<file path="src/rtl/rom_program_sequencer.sv">
// Fetch/issue controller: walks a combinational ROM as program memory, decodes
// ALU / JMP / HALT / NOP instructions and hands ALU ops over a valid/ready port.
module rom_program_sequencer #(
    parameter logic [7:0] START_ADDR = 8'h00
) (
    input  logic       clk,
    input  logic       rst,
    input  logic       start,
    output logic [7:0] rom_addr,
    input  logic [7:0] rom_data,
    output logic       op_valid,
    input  logic       op_ready,
    output logic [2:0] opcode,
    output logic [7:0] operand_a,
    output logic [7:0] operand_b,
    output logic       busy,
    output logic       halted,
    output logic [7:0] issue_cnt
);

    typedef enum logic [2:0] {
        S_IDLE,
        S_FETCH_OP,
        S_FETCH_ARG1,
        S_FETCH_ARG2,
        S_ISSUE,
        S_HALTED
    } state_t;

    // Instruction class lives in opcode byte bits [7:6].
    typedef enum logic [1:0] {
        K_ALU  = 2'b00,
        K_JMP  = 2'b01,
        K_HALT = 2'b10,
        K_NOP  = 2'b11
    } kind_t;

    state_t     state, state_next;
    logic [7:0] pc, pc_next;
    kind_t      instr_kind, instr_kind_next;
    logic [2:0] instr_op, instr_op_next;
    logic [2:0] opcode_next;
    logic [7:0] operand_a_next, operand_b_next;
    logic [7:0] issue_cnt_next;
    kind_t      fetched_kind;

    // Opcode byte bits [5:3] carry no meaning.
    logic unused_rom_bits;
    assign unused_rom_bits = ^rom_data[5:3];

    assign fetched_kind = kind_t'(rom_data[7:6]);

    // NOTE: every always_comb output gets a default before the case so no path
    // leaves a variable unassigned, which would otherwise infer a latch.
    always_comb begin
        state_next      = state;
        pc_next         = pc;
        instr_kind_next = instr_kind;
        instr_op_next   = instr_op;
        opcode_next     = opcode;
        operand_a_next  = operand_a;
        operand_b_next  = operand_b;
        issue_cnt_next  = issue_cnt;

        case (state)
            S_IDLE, S_HALTED: begin
                if (start) begin
                    pc_next        = START_ADDR;
                    issue_cnt_next = 8'd0;
                    state_next     = S_FETCH_OP;
                end
            end

            S_FETCH_OP: begin
                instr_kind_next = fetched_kind;
                instr_op_next   = rom_data[2:0];
                pc_next         = pc + 8'd1;
                case (fetched_kind)
                    K_ALU, K_JMP: state_next = S_FETCH_ARG1;
                    K_HALT:       state_next = S_HALTED;
                    default:      state_next = S_FETCH_OP;
                endcase
            end

            S_FETCH_ARG1: begin
                if (instr_kind == K_JMP) begin
                    pc_next    = rom_data;
                    state_next = S_FETCH_OP;
                end else begin
                    operand_a_next = rom_data;
                    pc_next        = pc + 8'd1;
                    state_next     = S_FETCH_ARG2;
                end
            end

            S_FETCH_ARG2: begin
                operand_b_next = rom_data;
                opcode_next    = instr_op;
                pc_next        = pc + 8'd1;
                state_next     = S_ISSUE;
            end

            S_ISSUE: begin
                if (op_ready) begin
                    issue_cnt_next = issue_cnt + 8'd1;
                    state_next     = S_FETCH_OP;
                end
            end

            default: state_next = S_IDLE;
        endcase
    end

    // NOTE: sequential state uses non-blocking assignments so every register
    // samples the pre-edge values regardless of statement order.
    always_ff @(posedge clk) begin
        if (rst) begin
            state      <= S_IDLE;
            pc         <= START_ADDR;
            instr_kind <= K_NOP;
            instr_op   <= 3'd0;
            opcode     <= 3'd0;
            operand_a  <= 8'd0;
            operand_b  <= 8'd0;
            issue_cnt  <= 8'd0;
        end else begin
            state      <= state_next;
            pc         <= pc_next;
            instr_kind <= instr_kind_next;
            instr_op   <= instr_op_next;
            opcode     <= opcode_next;
            operand_a  <= operand_a_next;
            operand_b  <= operand_b_next;
            issue_cnt  <= issue_cnt_next;
        end
    end

    assign rom_addr = pc;
    assign op_valid = (state == S_ISSUE);
    assign halted   = (state == S_HALTED);
    assign busy     = (state != S_IDLE) && (state != S_HALTED);

    // A stalled operation must keep its payload until the ALU takes it.
    op_payload_stable: assert property (
        @(posedge clk) disable iff (rst)
        (op_valid && !op_ready) |=> (op_valid && $stable({opcode, operand_a, operand_b}))
    );

    busy_halted_exclusive: assert property (
        @(posedge clk) disable iff (rst) !(busy && halted)
    );

endmodule

</file>
<file path="config.mk">
export PLATFORM = asap7
export DESIGN_NAME = rom_program_sequencer
export DESIGN_NICKNAME = d
export VERILOG_FILES = /design/src/rtl/rom_program_sequencer.sv
export SDC_FILE = /design/constraint.sdc
export NUM_CORES = 1
export LEC_CHECK = 0
export BUFFER_PORTS_ARGS = -buffer_cell BUFx4_ASAP7_75t_R
export CAP_MARGIN = 20
export CORE_MARGIN = 2.5
export CORE_UTILIZATION = 45
export CORNER = BC
export DETAILED_ROUTE_END_ITERATION = 6
export GPL_TIMING_DRIVEN = 0
export PLACE_DENSITY = 0.8
export SETUP_SLACK_MARGIN = 40.0
export SKIP_CTS_REPAIR_TIMING = 1
export SLEW_MARGIN = 20
export SYNTH_ARGS = -nofsm -noshare
export SYNTH_HDL_FRONTEND = slang
export SYNTH_SLANG_ARGS = --single-unit
</file>
<file path="constraint.sdc">
# times in ps, capacitances in fF
create_clock -name clk -period 260 [get_ports clk]
set_clock_uncertainty 20 [all_clocks]
set_input_delay 65 -clock clk [delete_from_list [all_inputs] [get_ports clk]]
set_output_delay 65 -clock clk [all_outputs]
set_load 1 [all_outputs]
</file>
Yosys cells after proc, flatten, opt, wreduce, memory -nomap -nowiden
Cells that the tools add are included.

cells by class
  eq/ne operators = 11
  bitwise logic cells = 1
  $add $sub $neg = 2
  mux-type cells = 10
  reductions and logical operators = 13

operator list
  kind                                           number
  2-to-1 mux 8 bit                               3
  one-hot mux 8 bit (3 select lines)             1
  adder 8 x 1 -> 8 bit, second input constant    2
  one-hot mux 8 bit (2 select lines)             1
  one-hot mux 3 bit (5 select lines)             1
  == test 3 x 2 -> 1 bit, second input constant  2
  == test 3 bit, second input constant           2
  2-to-1 mux 3 bit                               2
  one-hot mux 3 bit (2 select lines)             1
  AND reduction 2 bit                            3
  nonzero test 3 bit                             2
  OR reduction 2 bit                             3
  == test 2 x 1 -> 1 bit, second input constant  2
  == test 3 x 1 -> 1 bit, second input constant  1
  logical NOT 3 bit                              1
  != test 3 bit, second input constant           1
  AND reduction 3 bit                            1
  == test 2 bit, second input constant           1
  logical NOT 2 bit                              1
  2-to-1 mux 2 bit                               1
  != test 2 x 1 -> 1 bit, second input constant  1
  != test 2 bit, second input constant           1
  nonzero test 2 bit                             1
  logical AND 1 bit                              1
  inverter 1 bit                                 1

word-level totals
  input bits = 12
  output and inout port bits = 38
  register bits after elaboration = 43
  word-level logic and storage cells = 45

Logic depth before layout (Yosys ltp)
Gate-level depths: netlist of run 1.

  depth after elaboration = 4
  mapped depth = 7
  depth with buffers taken out = 5

Worst setup path before layout of run 1
OpenSTA, ideal clock, no wires.

  path kind = input to register
  start = input port start
  end = register pc[7], in the netlist rom_addr[7]
  buffers on the path = 1
  library setup time = 10.1 ps
  data required time = 229.9 ps
  data arrival time = 177.1 ps
  stages on the path = 6
  setup slack = 52.8 ps
  cells stage by stage = INVx1 -> OA21x2 -> OA21x2 -> BUFx2 -> AO221x1 -> OA211x2

between the ends
  cells in the longest elaborated chain, start to end = 2

RTL lines
  what                                  RTL line  RTL
  start: declaration                    8         input logic start,
  != test 2 bit (no source line)        --
  AND reduction 2 bit (no source line)  --
  end signal: assignment                128       pc <= pc_next;
  end: declaration                      39        logic [7:0] pc, pc_next;

No other way between the ends.
A chain may end at the register's enable or synchronous reset.

Worst setup path after layout of run 1
  start = register state[2]
  end = output port op_valid

between the ends
  cells in the longest elaborated chain, start to end = 1

RTL lines
  what                      RTL line  RTL
  start: declaration        38        state_t state, state_next;
  start signal: assignment  127       state <= state_next;
  == test 3 bit             139       assign op_valid = (state == S_ISSUE);
  end: declaration          11        output logic op_valid,

No other way between the ends.

==> run summary, run 1 <==
The run finished with clean final reports. The synthesized design spends more area on one cell type than any other, namely DFFHQNx1. The tools report the clock latency of the later-clocked register in the worst-skew pair as 40 ps. The number of core rows was 29; the wire length per cell after detailed routing was 1.82 um. Global routing consumed, over all layers together, 4.48% of the routing resources. For the number of clock buffers inserted by TritonCTS, the log shows 5. The congestion estimate from routability-driven global placement came to 0.543.

Data on the critical path arrives at its endpoint at 157 ps. Entering global routing, the biggest net connects 15 pins. For the number of standard cells in the final layout excluding fillers, the log shows 369. For the worst-case setup slack after placement, the log shows 27.1 ps. The run gives 0 as the final count of hold timing violations. The die area was 174 sq um.

The most instantiated library cell after synthesis was INVx1. For this design, the sink count on the clock tree is 43. Of the post-synthesis cell area, the dominant cell type holds 41.6%. In the final layout, the share of cells above drive strength 1 is 43.4%.

The number of I/O port buffers works out to 48. The run gives 345 as the filler cell count. The post-synthesis cell area was 30.2 sq um.

In the final layout, the multi-input gates occupy 14.3 sq um. For this run the aggregate overflow at the end of global routing stands at 0. At the pin with the least slew margin, the transition time is 67.1 ps. The highest clock rate came out at 4140 MHz. Data on the critical path is required at its endpoint by 175 ps. In this run the horizontal extent of the chip is 13.2 um.

0 antenna diodes ended up in the layout. By count the netlist is led by INVx1 (50), DFFHQNx1 (43), OA211x2 (32). The startpoint-to-endpoint class of the critical path was reg -> out. The wire length of the first global-routing pass is 1.03 mm, and the number of distinct library cells after synthesis is 27. In the post-route analysis, the smallest setup slack over all paths is 18.4 ps. The synthesized area divided by synthesized cell count came out at 0.123 sq um. After clock tree synthesis, the clock-pin slew on the worst setup and hold paths is 30 ps. The wire-length estimate of the detail-placed layout is 514 um. Once placement completed, the tool counted placed cells totaling 351. Among all flip-flop cells after synthesis, the most frequent one is DFFHQNx1. The post-synthesis net count is 257. The final setup TNS came out at 0 ps. Starting DRC count in detailed routing: 41.

IR analysis of the VDD net gives a maximum drop of 4.42 mV. Power spread over the standard cell area amounts to 17100 nW/um^2. The first detailed-routing pass took 4 iterations. In this run switching power makes up 31.0% of total power. The total of flip-flops plus latches after synthesis works out to 43. The class of the worst hold path is in -> reg. Setup repair after global routing could not meet its margin everywhere. For the aggregate routed wire length, the log shows 670 um. TritonCTS built the clock tree. During I/O placement, the number of pins put on the boundary was 50. For this run, asynchronously set or reset flops after synthesis account for 0%. For the power share of the clock group, the log shows 22.1%. The total number of vias is 2325. From bottom edge to top edge, the die measures 13.2 um. The H-tree was split into 2 levels. The smallest clock period supported by the final layout is computed as 242 ps. The count of yosys warnings during synthesis is 1, and the area growth from synthesis to final layout is 28.1%.

Once the floorplan was initialized, standard cells occupied 47.5% of the core. The fraction of power consumed by combinational cells is 32.4%, and the ratio of final minimum period to clock period is 92.9%. By area the synthesized netlist is led by DFFHQNx1 (42%), OA211x2 (12%), NAND2x1 (7.5%). For this design, the slowest cell found on the critical path is DFFHQNx2.

For this design the total switching power over the nets is 205 uW. The core footprint came out at 63.4 sq um. The run gives 0 as the number of max-cap violations. The worst setup path is launched from a flop.

After the last flow step, the layout net total stands at 322. The critical path goes through INVx3 > AND3x1 > BUFx3 > BUFx6f. The reported leakage power is 0.0253 uW. Setup violations remaining at the end of the flow were counted as 0. Flip-flop and latch area: 12.6 sq um.

Category of the worst setup path capture point: a primary output. The tools report the internal power contribution as 456 uW. In this run the clock root is driven by a BUFx2.

Of all nets on the critical path, the largest fanout is 6. After synthesis, flip-flops and latches occupy 41.6% of the total area. In this design, the stage delay of the slowest critical-path cell is 55 ps. Sequential fraction of design power: 45.5%. The post-route antenna net violation count was 0. The via count of the first global-routing pass came out at 2113.

The tools report the max-slew violation count as 0. Synthesis handed over a netlist of 245 instances. In this run the tightest slew margin relative to its limit is 79.0%. The tools report the worst slack on hold paths as 16.0 ps.

The total DRC errors in the routed layout is 0, and the detailed-route vias per instance is 6.30. No sink is reached through more buffers than the 2 on the longest clock path.
## path summary, 6_finish.rpt
check / startpoint / endpoint / slack, ps / cells past startpoint
setup / recovery: state[2] / op_valid / 18 / 4
hold / removal: rst / state[1] / 16 / 2
setup reg to reg: state[0] / operand_a[7] / 39 / 7
hold reg to reg: rom_addr[6] / rom_addr[6] / 24 / 1
## cells in the final DEF (no fill, tap or decap), types with 6 or more instances in the layout
| cell type | count |
|---|---|
| NAND2x1 | 26 |
| OA21x2 | 8 |
| DFFHQNx1 | 41 |
| OR3x1 | 7 |
| OR2x2 | 6 |
| BUFx4 | 46 |
| BUFx3 | 12 |
| INVx1 | 50 |
| OA211x2 | 32 |
| BUFx2 | 15 |
| OAI21x1 | 9 |
| AO21x1 | 13 |
| AO32x1 | 8 |
## power groups by stage
| stage | Clock [uW] | Combinational (uW) | Sequential (uW) |
|---|---|---|---|
| 6_report | 146 | 214 | 300 |
| 5_1_grt | 154 | 224 | 302 |
| 4_1_cts | 148 | 194 | 301 |
| 3_5_place_dp | 0 | 193 | 311 |
| 3_3_place_gp | 0 | 192 | 311 |
| 2_1_floorplan | 0 | 144 | 309 |
## critical path: cells and delay by family (launching register included)
family / cells / cell delay, ps
buffers and inverters: 3 / 40
DFF: 1 / 55
and+or+nand+nor: 1 / 20
## kinds of logic (layout without fill, tap and decap cells)
group	count (synthesis)	count (layout)	synth area share, %
AO/OA/AOI/OAI	79	79	29.9
XOR/XNOR	1	1	0.580
buffers and inverters	65	131	11.0
flip-flops	43	43	41.6
AND/OR/NAND/NOR	57	57	17.0
## layout make-up
type	instances	share of cell area (%)
sequential	43	32.5
clock buffer	6	1.55
multi-input combinational	137	37.0
buffer	14	3.10
clock inverter	2	0.453
tap	58	4.38
inverter	51	5.85
timing repair buffer	58	15.1
## per-layer routing
metal  track usage, %  vias up  wire [um]  part of all wire [%]
M7                  0        -          0                     0
M6                  0        0          0                     0
M5               2.01        0         37                   5.5
M4               1.46       34         75                    11
M3               8.37      141        305                    46
M2               9.99     1189        251                    37
M1                  -      961          -                     -
## flip-flops by register name (all words and copies together), names as in the netlist
name / cells
rom_addr: 8
instr_op: 3
instr_kind: 2
opcode: 3
operand_a: 8
operand_b: 8
issue_cnt: 8
state: 3
## through the flow
stage	utilization, %	cell area (sq um)	total power (uW)
floorplan	-	30.2	453
global placement	57.9	36.7	502
detailed placement	57.9	36.7	504
CTS	59.1	37.5	642
global route	60.9	38.6	680
finish	60.9	38.6	661
No activity file was read; power rests on OpenSTA's default activity.
==> run 2: changes to the inputs <==
Settings changed: ABC_AREA set to 1, PLACE_DENSITY 0.8 to 0.79.
==> run 2 against run 1 <==
Against the previous run:
- final cell count increased by 9.5%
- non-clock buffer count increased by 1
- combinational power increased by 9.8%
- die area increased by 6.3%
- clock power increased by 25%
- synthesized cell count increased by 11%
- setup slack improved by 1.1 ps
- area after synthesis increased by 10%
- via count increased by 4.4%
- sequential share of layout area decreased by 3.1 points
- power increased by 8.6%
- global-route usage increased by 0.16 points
- critical path type unchanged
==> run summary, run 2 <==
In this run the register-to-register setup slack is 44 ps. The run gives 0 as the antenna diode instance count. From bottom edge to top edge, the die measures 13.6 um. Setup repair after global routing could not meet its margin everywhere. For this run, design rule violations remaining after detail routing come to 0. The core footprint came out at 71.4 sq um.

In the layout the commonest cells are INVx1 (48), BUFx4 (47), OA21x2 (46). In this run the most critical hold path is launched from instr_kind[1]. The wire length of the first global-routing pass is 1.10 mm, and the number of core rows is 31.

Of the available clock period, the critical path in the final layout requires 92.5%. For this design the ratio of total power to cell area is 16800 nW/um^2. The category of the worst setup path launch point was a flop. TritonCTS built the clock tree. The shortest clock period the worst path allows after layout works out to 240 ps. For the number of detailed-route iterations in the first pass, the log shows 2.

Setup violations remaining at the end of the flow were counted as 0. By instance count, the leading cell after synthesis is INVx1. The effective utilization at floorplan was 46.5%; the maximum fanout along the worst path was 6. The tools report the clock latency of the later-clocked register in the worst-skew pair as 42 ps.

The post-synthesis cell type with the largest combined area was DFFHQNx1. The fraction of final layout cells sized beyond drive strength 1 came out at 45.9%. The clock slew at the register clock pins of the worst setup and hold paths is 32 ps, and the max-slew violation count is 0. The wire length per cell after detailed routing was 1.76 um; the count of yosys warnings during synthesis was 1. In this run the static leakage power is 0.0288 uW.

After synthesis, the netlist uses 25 different library cells. For the worst setup path, the data arrival time is 155 ps. The run gives 271 as the post-synthesis cell count. The worst max-slew margin expressed relative to the limit came out at 86.8%.

The die width is 13.6 um, and the maximum resistive drop on vdd is 3.88 mV. After the first detailed-routing iteration, the DRC count stood at 51. Wires add up to 712 um. Detailed routing inserted a total of 2427 vias.

At the worst endpoint, the required time is 175 ps. The detailed-route vias per instance was 6.01. The destination of the worst hold path was instr_kind[1]. For this run, the post-layout net count is 353. Number of max-cap violations: 0.

The final cell utilization of the core came out at 59.7%. The tools report the final count of hold timing violations as 0. The number of clock buffers inserted by TritonCTS was 5.

The H-tree depth was 2. For this run, asynchronously set or reset flops after synthesis account for 0%. The portion of the post-synthesis area used by sequential elements is 37.7%. At the pin with the least slew margin, the transition time is 42.4 ps. The filler cell count is 391, and the I/O pin total is 50. After synthesis the cells add up to 33.2 sq um. Among all flip-flop cells after synthesis, the most frequent one is DFFHQNx1. Global routing finished with a remaining overflow of 0. The tools report the end of the worst register-to-register path as issue_cnt[4]. After synthesis, the largest area contributor takes up 37.7% of total cell area. The synthesized area divided by synthesized cell count came out at 0.123 sq um. In this run the critical register-to-register path is launched from state[2].

The tools report the via count of the first global-routing pass as 2211. Routability-driven placement finished with a final weighted congestion of 0.542. Counting flops and latches in the post-synthesis netlist gives 43.

Counting every sink on the clock net gives 43. Number of I/O port buffers: 48. Leaving out fill and tap cells, the most frequent cell in the layout is INVx1. The die covers 185 sq um. In the final timing run, aggregate negative setup slack is 0 ps. Buffer type at the clock tree root: BUFx2. The largest net degree at the start of global routing is 15. The worst hold path cell count was 1.

The count of nets left with antenna violations once routing finished came out at 0. The setup path with the least slack is of type reg -> out. Compared with the post-synthesis result, the final layout area differs by 28.3%.

The longest clock path from root to sink contains 2 buffers. By count the netlist is led by INVx1 (50), OA21x2 (46), DFFHQNx1 (43). By area the synthesized netlist is led by DFFHQNx1 (38%), OA21x2 (14%), AOI21x1 (6.7%). The tools report the placed wire-length estimate after detailed placement as 539 um. Class of the worst hold path: reg -> reg. After detailed placement, the total cell area comes to 39.9 sq um.

The run finished with clean final reports. The post-synthesis net count is 283, and the highest clock rate is 4160 MHz. Once layout is done, the placed cells without fillers occupy 42.6 sq um. For the worst flop-to-flop path, the logic depth is 11. The total power came out at 717 uW. The tools report the category of the worst setup path capture point as a primary output. In the global route stage, overall resource usage came out at 4.64%.
==> run 2: cell types whose count changed after synthesis, moves of 7 or more <==
| cell | before | now |
|---|---|---|
| OA211x2 | 32 | 0 |
| AOI21x1 | 2 | 19 |
| NOR2x1 | 3 | 17 |
| OR3x1 | 7 | 0 |
| AO32x1 | 8 | 0 |
| OA21x2 | 8 | 46 |
==> run 2: cell families (layout without fill, tap and decap cells) <==
group / count (synthesis) / count (layout) / share of synthesized area [%]
AND/OR/NAND/NOR: 66 / 66 / 19.2
XOR/XNOR: 6 / 6 / 2.89
buffers and inverters: 63 / 134 / 10.1
flip-flops: 43 / 43 / 37.7
AO/OA/AOI/OAI: 93 / 93 / 30.1
==> run 2: how the worst max path moves through the flow <==
stage                     slack (ps)  cells after the start           to  startpoint
after global routing              11                      6         busy    state[2]
after global placement            45                      6  rom_addr[5]    state[1]
final                             20                      6         busy    state[2]
after detailed placement          43                      6  rom_addr[5]    state[1]
after floorplan                   56                      6  rom_addr[5]    state[1]
after CTS                         -3                      4         busy    state[1]
==> run 2: area by class of cell <==
| type | instances | area, sq um | area share, % |
|---|---|---|---|
| plain buffers | 10 | 0.948 | 2.22 |
| clock buffers | 7 | 0.919 | 2.15 |
| clock inverters | 1 | 0.102 | 0.239 |
| inverters | 53 | 2.51 | 5.88 |
| multi-input cells | 165 | 17.5 | 41.1 |
| flip-flops and latches | 43 | 12.6 | 29.4 |
| well taps | 62 | 1.81 | 4.24 |
| repair buffers | 63 | 6.30 | 14.8 |
==> run 2: power breakdown <==
part	leakage, uW	switching, uW	internal (uW)	total [uW]
clock network	0.000843	93.0	90.3	183
logic	0.0209	120	115	235
registers	0.00703	14.3	284	299
total	0.0288	227	490	717
==> run 2: stage by stage <==
step / hold WS, ps / setup WS [ps] / instances
3_3_place_gp: 15.9 / 44.6 / 381
3_5_place_dp: 16.7 / 42.5 / 381
5_1_grt: 19.1 / 11.2 / 404
6_report: 17.8 / 19.6 / 404
4_1_cts: 18.1 / -2.55 / 389
2_1_floorplan: 15.3 / 56.3 / 271
==> run 2: per-layer routing <==
layer / GRT usage, % / vias up / wire length (um)
M1: - / 1001 / -
M3: 9.00 / 94 / 345
M4: 2.18 / 38 / 54
M7: 0 / - / 0
M2: 9.58 / 1294 / 274
M6: 0 / 0 / 0
M5: 1.84 / 0 / 37
==> run 2: critical path, stage by stage (launching register included) <==
cell and delay, ps:
DFFHQNx1 43, BUFx6f 16, INVx8 6, NOR2x2 11, NOR2x2 11, NAND2x2 12, BUFx6f 13
==> run 3: changes to the inputs <==
Settings changed: ABC_AREA 1 to unset, CTS_BUF_LIST set to BUFx8_ASAP7_75t_R, PLACE_DENSITY 0.79 to 0.8.
==> run 3 against run 2 <==
Against the previous run:
- core utilization increased by 1.7 points
- final cell count shrank 9.2%
- register-to-register slack better by 3 ps
- combinational power is 9.8% lower
- routed wire length fell by 5.1%
- die area is 5.9% lower
- clock power is essentially flat
- critical path depth decreased by 2
- power down 2.5%
- via count shrank 2.1%
- critical path type unchanged
- critical endpoint unchanged
==> run summary, run 3 (synthesized netlist as in run 1, its figures left out) <==
The starting DRC count in detailed routing was 47; the maximum fanout along the worst path was 3. After detailed routing, the average wire length per cell comes to 1.84 um. In the final routing, the length of wire on M2 measures 263 um. For the pin with the worst max-slew slack, the measured transition is 66.6 ps. Once placement finished, the instance area stood at 36.7 sq um. The tools report the total global-route track usage as 4.57%. After detailed routing, the number of vias per cell comes to 6.47.

VDD sags by at most 6.25 mV. The worst-case setup slack after placement came out at 27.1 ps. The aggregate routed wire length was 676 um.

During I/O placement, the number of pins put on the boundary was 50. For this run, the slowest stage of the critical path takes 51 ps. Fill cells in the final layout number 344.

Input and output buffers added on the ports amount to 48. Shortest clock period the worst path allows after layout: 235 ps. The highest layer touched by signal routing is M5. For the arrival time of data at the critical path endpoint, the log shows 150 ps.

The critical path is of the reg -> out type. The first global-routing pass estimated 1.04 mm of wire. After clock tree synthesis, the clock-pin slew on the worst setup and hold paths is 15 ps.

The clock net in this run drives a total of 43 sinks. The die covers 174 sq um. Summing all multi-input logic gate instances after layout gives 14.5 sq um. The final net count was 320. The post-route worst setup slack was 24.8 ps; the reported leakage power was 0.0257 uW.

The clock passes through at most 2 buffers. Leaving out fill and tap cells, the most frequent cells in the layout are INVx1 (50), BUFx4 (45), DFFHQNx1 (41). Clock latency on the worst-skew pair, taken at its later pin, is 38 ps.

Entering global routing, the biggest net connects 15 pins. The critical path goes through BUFx6f > AND2x4 > OAI21x1 > BUFx4f. TritonCTS built the clock tree. The run gives 0 as the max-slew violation count.

The worst pin sits at a relative slew slack of 79.2%. The run gives 0 as the final count of hold timing violations. The gate family responsible for the most delay along the worst path is flip-flops.

Summed over all layers, the global routing overflow is 0. Routability-driven placement finished with a final weighted congestion of 0.543. The run gives 12.6 sq um as the flip-flop and latch area. The floorplan has 29 rows.

The fraction of final layout cells sized beyond drive strength 1 was 43.0%; the count of final setup violators was 0. Timing would allow up to 4250 MHz. The routed design uses 64 um of M4 wire. The H-tree depth came out at 2. The class of the worst hold path is in -> reg.

The leading cell type in the layout, fill and taps excluded is INVx1. Cell area after layout: 39.0 sq um. For the total number of vias, the log shows 2375. Category of the worst setup path launch point: a flop. The die width came out at 13.2 um. The ratio of final minimum period to clock period came out at 90.5%.

For the final routed database, the setup TNS stands at 0 ps. The run gives 0 as the total DRC errors in the routed layout. The area growth from synthesis to final layout was 29.2%; the number of clock buffers inserted by TritonCTS was 5. The slowest stage of the critical path belongs to the cell DFFHQNx2.

The number of buffers and inverters on the critical path is 2. The initial utilization of the core area, before any placement, comes to 47.5%. The tools report the category of the worst setup path capture point as a primary output. The number of detailed-route iterations in the first pass came out at 4. Setup repair after global routing could not meet its margin everywhere.

The via count of the first global-routing pass was 2120. The flow ran to the end, and the final reports show no timing, DRC or antenna violations. Max-cap violations in this run came to 0. The post-route antenna net violation count is 0.

The placed wire-length estimate after detailed placement is 514 um, and the slack of the worst reg-to-reg path is 47 ps. In the detailed route, the total length drawn on M3 is 306 um. In this run the power density over the cells is 18000 nW/um^2.

0 antenna diodes ended up in the layout. The die height works out to 13.2 um. STA puts the critical path data required time at 175 ps. Core footprint: 63.4 sq um. Buffer type at the clock tree root: BUFx8.
run 3: cell types whose count changed in the layout (fill, tap and decap cells not counted), moves of 6 or more:
cell and change:
AO32x1 +8, OA211x2 +32, OR2x2 +6, OR3x1 +7, NOR2x1 -13, OA21x2 -38
XOR2x2 -6, AND2x2 -6, AOI21x1 -17
run 3: layout make-up:
| class | count | share of cell area (%) |
|---|---|---|
| sequential | 43 | 32.3 |
| tap | 58 | 4.34 |
| timing repair buffer | 56 | 14.7 |
| multi-input combinational | 137 | 37.1 |
| clock inverter | 3 | 0.599 |
| buffer | 14 | 2.92 |
| clock buffer | 5 | 2.25 |
| inverter | 51 | 5.80 |
run 3: worst paths after layout:
path,start,depth (start not counted),endpoint
min,rst,2,state[1]
max,state[2],4,busy
min reg2reg,rom_addr[6],1,rom_addr[6]
max reg2reg,state[2],6,operand_a[7]
run 3: per-stage QoR:
| stage | util, % | power [uW] | hold slack (ps) | cells |
|---|---|---|---|---|
| 4_1_cts | 59.7 | 683 | 21.4 | 359 |
| 3_5_place_dp | 57.9 | 504 | 22.4 | 351 |
| 3_3_place_gp | 57.9 | 502 | 23.2 | 351 |
| 2_1_floorplan | - | 453 | 20.1 | 245 |
| 6_report | 61.4 | 699 | 21.3 | 367 |
| 5_1_grt | 61.4 | 719 | 21.4 | 367 |
run 3: power by group:
part	total, uW	leakage (uW)	internal (uW)	switching, uW
Sequential	303	0.00707	285	18.0
Clock	185	0.000924	93.6	91.1
Combinational	212	0.0177	113	99.3
Total	699	0.0257	491	208
run 3: per-layer routing:
metal  up-vias  global-route usage, %
M7           -                      0
M6           0                      0
M5           0                   2.35
M4          40                   1.64
M3         136                   8.41
M2        1242                   9.93
M1         957                      -
